$ cat src/rtl/multicycle_core.sv
// Multi-cycle core: instructions are fetched over a req/ack handshake, then decoded, executed
// and written back in separate states against a 32-entry register bank.
module multicycle_core #(
  parameter int unsigned DATA_W = 32,
  parameter int unsigned PC_W   = 5
) (
  input  logic              clk,
  input  logic              rst,
  output logic              imem_req,
  output logic [PC_W-1:0]   imem_addr,
  input  logic              imem_ack,
  input  logic [31:0]       imem_data,
  output logic [DATA_W-1:0] salida,
  output logic              wb_valid,
  output logic [PC_W-1:0]   pc,
  output logic              halted
);
  localparam logic [5:0] OpRtype = 6'b000000;
  localparam logic [5:0] OpAddi  = 6'b001000;
  localparam logic [5:0] OpBeq   = 6'b000100;
  localparam logic [5:0] OpHalt  = 6'b111111;
  localparam logic [5:0] FnAdd   = 6'b100000;
  localparam logic [5:0] FnSub   = 6'b100010;
  localparam logic [5:0] FnAnd   = 6'b100100;
  localparam logic [5:0] FnOr    = 6'b100101;
  localparam logic [5:0] FnSlt   = 6'b101010;

  typedef enum logic [2:0] {StFetch, StDecode, StExecute, StWriteback, StHalt} state_e;
  state_e state_q, state_d;

  logic [31:0]       ir_q, ir_d;
  logic [DATA_W-1:0] a_q, a_d, b_q, b_d, alu_q, alu_d, salida_q, salida_d;
  logic [PC_W-1:0]   pc_q, pc_d;
  logic [DATA_W-1:0] regs_q [32];

  logic [5:0]        opcode, funct;
  logic [4:0]        rs, rt, rd, dst;
  logic [DATA_W-1:0] imm_ext, alu_res;
  logic [PC_W-1:0]   imm_pc;
  logic              do_wb, beq_taken, wr_en;
  logic              unused_shamt;

  assign opcode       = ir_q[31:26];
  assign rs           = ir_q[25:21];
  assign rt           = ir_q[20:16];
  assign rd           = ir_q[15:11];
  assign funct        = ir_q[5:0];
  assign unused_shamt = ^ir_q[10:6];

  // Sign-extend the 16-bit immediate, or truncate it when the target is narrower.
  always_comb begin
    imm_ext = '0;
    for (int i = 0; i < int'(DATA_W); i++) imm_ext[i] = (i < 16) ? ir_q[i % 16] : ir_q[15];
    imm_pc = '0;
    for (int i = 0; i < int'(PC_W); i++) imm_pc[i] = (i < 16) ? ir_q[i % 16] : ir_q[15];
  end

  always_comb begin
    alu_res = '0;
    do_wb   = 1'b0;
    dst     = rd;
    case (opcode)
      OpRtype: begin
        do_wb = 1'b1;
        case (funct)
          FnAdd:   alu_res = a_q + b_q;
          FnSub:   alu_res = a_q - b_q;
          FnAnd:   alu_res = a_q & b_q;
          FnOr:    alu_res = a_q | b_q;
          FnSlt:   alu_res = ($signed(a_q) < $signed(b_q)) ? DATA_W'(1) : '0;
          default: do_wb = 1'b0;
        endcase
      end
      OpAddi: begin
        do_wb   = 1'b1;
        dst     = rt;
        alu_res = a_q + imm_ext;
      end
      default: ;
    endcase
  end

  assign beq_taken = (opcode == OpBeq) && (a_q == b_q);
  assign wr_en     = (state_q == StWriteback) && (dst != 5'd0);

  always_ff @(posedge clk or posedge rst) begin
    if (rst) state_q <= StFetch;
    else     state_q <= state_d;
  end

  always_comb begin
    state_d = state_q;
    unique case (state_q)
      StFetch:     if (imem_ack) state_d = StDecode;
      StDecode:    state_d = (opcode == OpHalt) ? StHalt : StExecute;
      StExecute:   state_d = do_wb ? StWriteback : StFetch;
      StWriteback: state_d = StFetch;
      StHalt:      state_d = StHalt;
      default:     state_d = StFetch;
    endcase
  end

  // During reset the FSM already sits in FETCH, so the request is masked until release.
  always_comb begin
    imem_req = 1'b0;
    wb_valid = 1'b0;
    halted   = 1'b0;
    unique case (state_q)
      StFetch:     imem_req = !rst;
      StWriteback: wb_valid = 1'b1;
      StHalt:      halted   = 1'b1;
      default: ;
    endcase
  end

  always_comb begin
    ir_d     = ir_q;
    a_d      = a_q;
    b_d      = b_q;
    alu_d    = alu_q;
    salida_d = salida_q;
    pc_d     = pc_q;
    unique case (state_q)
      StFetch: if (imem_ack) ir_d = imem_data;
      StDecode: begin
        a_d = regs_q[rs];
        b_d = regs_q[rt];
      end
      StExecute: begin
        alu_d = alu_res;
        // salida is loaded here so it is already valid in the WRITEBACK cycle.
        if (do_wb)          salida_d = alu_res;
        else if (beq_taken) pc_d     = pc_q + PC_W'(1) + imm_pc;
        else                pc_d     = pc_q + PC_W'(1);
      end
      StWriteback: pc_d = pc_q + PC_W'(1);
      default: ;
    endcase
  end

  always_ff @(posedge clk or posedge rst) begin
    if (rst) begin
      ir_q     <= '0;
      a_q      <= '0;
      b_q      <= '0;
      alu_q    <= '0;
      salida_q <= '0;
      pc_q     <= '0;
    end else begin
      ir_q     <= ir_d;
      a_q      <= a_d;
      b_q      <= b_d;
      alu_q    <= alu_d;
      salida_q <= salida_d;
      pc_q     <= pc_d;
    end
  end

  always_ff @(posedge clk or posedge rst) begin
    if (rst) begin
      for (int i = 0; i < 32; i++) regs_q[i] <= '0;
    end else if (wr_en) begin
      regs_q[dst] <= alu_q;
    end
  end

  assign imem_addr = pc_q;
  assign pc        = pc_q;
  assign salida    = salida_q;

endmodule

$ cat config.mk
export PLATFORM = asap7
export DESIGN_NAME = multicycle_core
export DESIGN_NICKNAME = d
export VERILOG_FILES = /design/src/rtl/multicycle_core.sv
export SDC_FILE = /design/constraint.sdc
export NUM_CORES = 2
export LEC_CHECK = 0
export BUFFER_PORTS_ARGS = -buffer_cell BUFx4_ASAP7_75t_R
export CAP_MARGIN = 20
export CORE_MARGIN = 2
export CORE_UTILIZATION = 55
export CORNER = TC
export DETAILED_ROUTE_END_ITERATION = 7
export HOLD_SLACK_MARGIN = 12.0
export PLACE_DENSITY = 0.73
export SLEW_MARGIN = 10
export SYNTH_ARGS = -nofsm -noshare
export SYNTH_HDL_FRONTEND = slang
export SYNTH_SLANG_ARGS = --single-unit
$ cat constraint.sdc
# times in ps, capacitances in fF
create_clock -name clk -period 6640 [get_ports clk]
set_input_delay 1328 -clock clk [delete_from_list [all_inputs] [get_ports clk]]
set_output_delay 1328 -clock clk [all_outputs]
set_load 0.5 [all_outputs]
==> results_dict.tcl <==
set metrics [dict create \
    maxClockFrequency_mhz 361 \
    post_synth_num_cell_types 46 \
    drive_gt1_share_pct 22.6 \
    clk_transition_reported_paths_ps 22 \
    period_share_pct 41.7 \
    gp_congestion 0.639 \
    io-pin-count 80 \
    cts.path.max_buffers 3 \
    chipHeight_um 50.1 \
    drtAntennaViolNets 0 \
    placement.io_buffers 79 \
    die_width_um 50.1 \
    critPathMaxFanout 30 \
    synth.cell_area_um2 1170 \
    violations "slew limit" \
    rows 170 \
    core-area_um2 2110 \
    place_hpwl_um 20900 \
    timing.final.crit_period_ps 2769 \
    power_leakage_nw 923 \
    least_margin_pin_slew_ps 359 \
    numnets_final 9492 \
    synth.avg_cell_area_um2 0.131 \
    clock_tree_from_tritoncts "done" \
    cts_inserted_buffers 68 \
    setup.worst_path.end_class "output pin" \
    yosys.cell_count.top_type "DFFASRHQNx1" \
    worst-setup-path-type "in2out" \
    drc_violation_count_after_routing 0 \
    synth.top_cell.area_share_pct 37.6 \
    timing_max_transition_violations_final 73 \
    first_global_vias 80400 \
    yosys_most_used_dff "DFFASRHQNx1" \
    peakVddDrop_uv 533 \
    grt_usage_pct 16.5 \
    critical_path.startpoint_type "input pin" \
    area_growth_pct 5.25 \
    worst_hold_slack_ps 56.8 \
    synth_sequential_area_ratio_pct 37.6 \
    m3WireLength_um 17900 \
    final-instance-count-excl-fill 9928 \
    drt_iter0_drc 2734 \
    globalRoute.totalOverflow 0 \
    netlist.top_cell.by_area "DFFASRHQNx1" \
    drt-m2-wl_um 10100 \
    avgViaCountPerCell 9.56 \
    via_count 94900 \
    ys_warn_count 1 \
    totalWireLength_um 35800 \
    firstDrtPassIters 5 \
    post_drt_wl_per_cell_um 3.61 \
    clock_sink_count 1160 \
    final-setup-viol-count 0 \
    num_antenna_cells 0 \
    outcome "finished with violations" \
    grt_setup_unrepaired "no" \
    start_util_pct 55.3 \
    timing_hold_violations_final 0 \
    top_signal_layer_used "M7" \
    synth-async-reset-ratio_pct 100 \
    post_synthesis_register_bit_count 1160 \
    worstPathArrival_ps 1441 \
    power_density_nw_per_um2 1100 \
    fin_tns_setup_ps 0 \
    post_cts.repair.setup_buffers 0 \
    insertion_delay_ps 105 \
    m4WireLength_um 6290 \
    worst_ep_required_time_ps 5312 \
    post_synth_inst_count 8905 \
    cts_repair_resize_count 0 \
    number_of_buffers_added_to_fix_hold_violations_after_cts 0 \
    max_clock_skew_ps 12.3 \
    root_buffer "BUFx16f" \
    yosys-top-cells-area "DFFASRHQNx1, AOI21x1, OA211x2, AND3x1, NAND2x1" \
    worst_slew_margin_rel_pct -12.3 \
    post-place-cells 9800 \
    grt_pass1_wl_um 50900 \
    cts-htree-levels 3 \
    number_of_violations_of_the_max_capacitance_limit 0 \
    fp.dieArea_um2 2510 \
    largest_net_degree_at_the_start_of_global_routing 159 \
    top_cell_types_by_occurrence_after_synthesis "DFFASRHQNx1, AND3x1, AOI21x1" \
    hold_crit_path_type "reg2reg" \
]
-- registers in the layout (all words and copies together), names as in the netlist --
signal and flops:
alu_q 32, regs_q 992, b_q 32, state_q 3, ir_q 32, a_q 32, salida 32, imem_addr 5
-- worst max-delay path, stage by stage --
cell and delay (ps):
BUFx4 24, INVx4 32, AND2x2 29, BUFx4 25
-- final timing paths --
| check | startpoint | to | slack (ps) | cells after the start |
|---|---|---|---|---|
| setup / recovery | rst | imem_req | 3871 | 4 |
| hold / removal | regs_q[782] | regs_q[782] | 57 | 1 |
| setup reg to reg | ir_q[29] | regs_q[639] | 5824 | 11 |
| hold reg to reg | regs_q[782] | regs_q[782] | 57 | 1 |
| max in group asynchronous | rst | regs_q[839] | 4783 | 8 |
| min in group asynchronous | rst | imem_addr[2] | 1246 | 2 |
-- where the power goes --
group | internal (mW) | switching [mW]
registers | 0.249 | 0.0871
clock network | 0.121 | 0.0798
logic | 0.384 | 0.434
total | 0.754 | 0.601
-- cells in the final DEF (no fill, tap or decap), types with 69 or more instances in the layout --
| cell type | n |
|---|---|
| DFFASRHQNx1 | 1160 |
| TIEHIx1 | 1160 |
| AND3x1 | 1061 |
| AOI21x1 | 952 |
| NAND2x1 | 947 |
| OA211x2 | 940 |
| INVx1 | 586 |
| AO21x1 | 581 |
| OR3x1 | 421 |
| OA21x2 | 307 |
| NOR2x1 | 227 |
| AND2x2 | 153 |
| BUFx3 | 146 |
| XNOR2x2 | 100 |
| BUFx4 | 79 |
| MAJx2 | 73 |
| OAI22x1 | 69 |
-- layer usage --
| metal | GRT usage [%] | vias up |
|---|---|---|
| M7 | 0.0749 | - |
| M6 | 0 | 6 |
| M5 | 3.96 | 37 |
| M4 | 4.91 | 956 |
| M3 | 35.0 | 10100 |
| M2 | 36.8 | 52800 |
| M1 | - | 31000 |
-- final cells by class --
cell class              instances  area (µm²)
clock buffers                 105        35.7
clock inverters                17        2.51
fillers                     10800         882
inverters                     597        26.4
multi-input cells            6189         632
flip-flops and latches       1160         440
well taps                     426        12.4
tie cells                    1160        50.7
repair buffers                274        30.2
-- per-stage QoR --
stage | utilization (%) | setup slack [ps] | cell area [µm²] | power (mW)
floorplan | - | 176 | 1220 | 1.03
global route | 58.2 | 3866 | 1230 | 1.38
global placement | 56.3 | 3870 | 1190 | 1.12
finish | 58.2 | 3871 | 1230 | 1.36
detailed placement | 56.3 | 3870 | 1190 | 1.13
CTS | 58.1 | 3870 | 1230 | 1.33
-- kinds of logic (layout without fill, tap and decap cells) --
logic type,Yosys count,after routing,synth area share [%]
AOI/OAI and AO/OA,3011,3011,28.8
DFF,1160,1160,37.6
other,1,1160,0.00374
buffers and inverters,1555,993,8.27
xor gates and xnor gates,156,156,2.15
and+or+nand+nor,2942,2942,22.2
adders and majority gates,80,80,0.942
(Power assumes the default switching activity.)
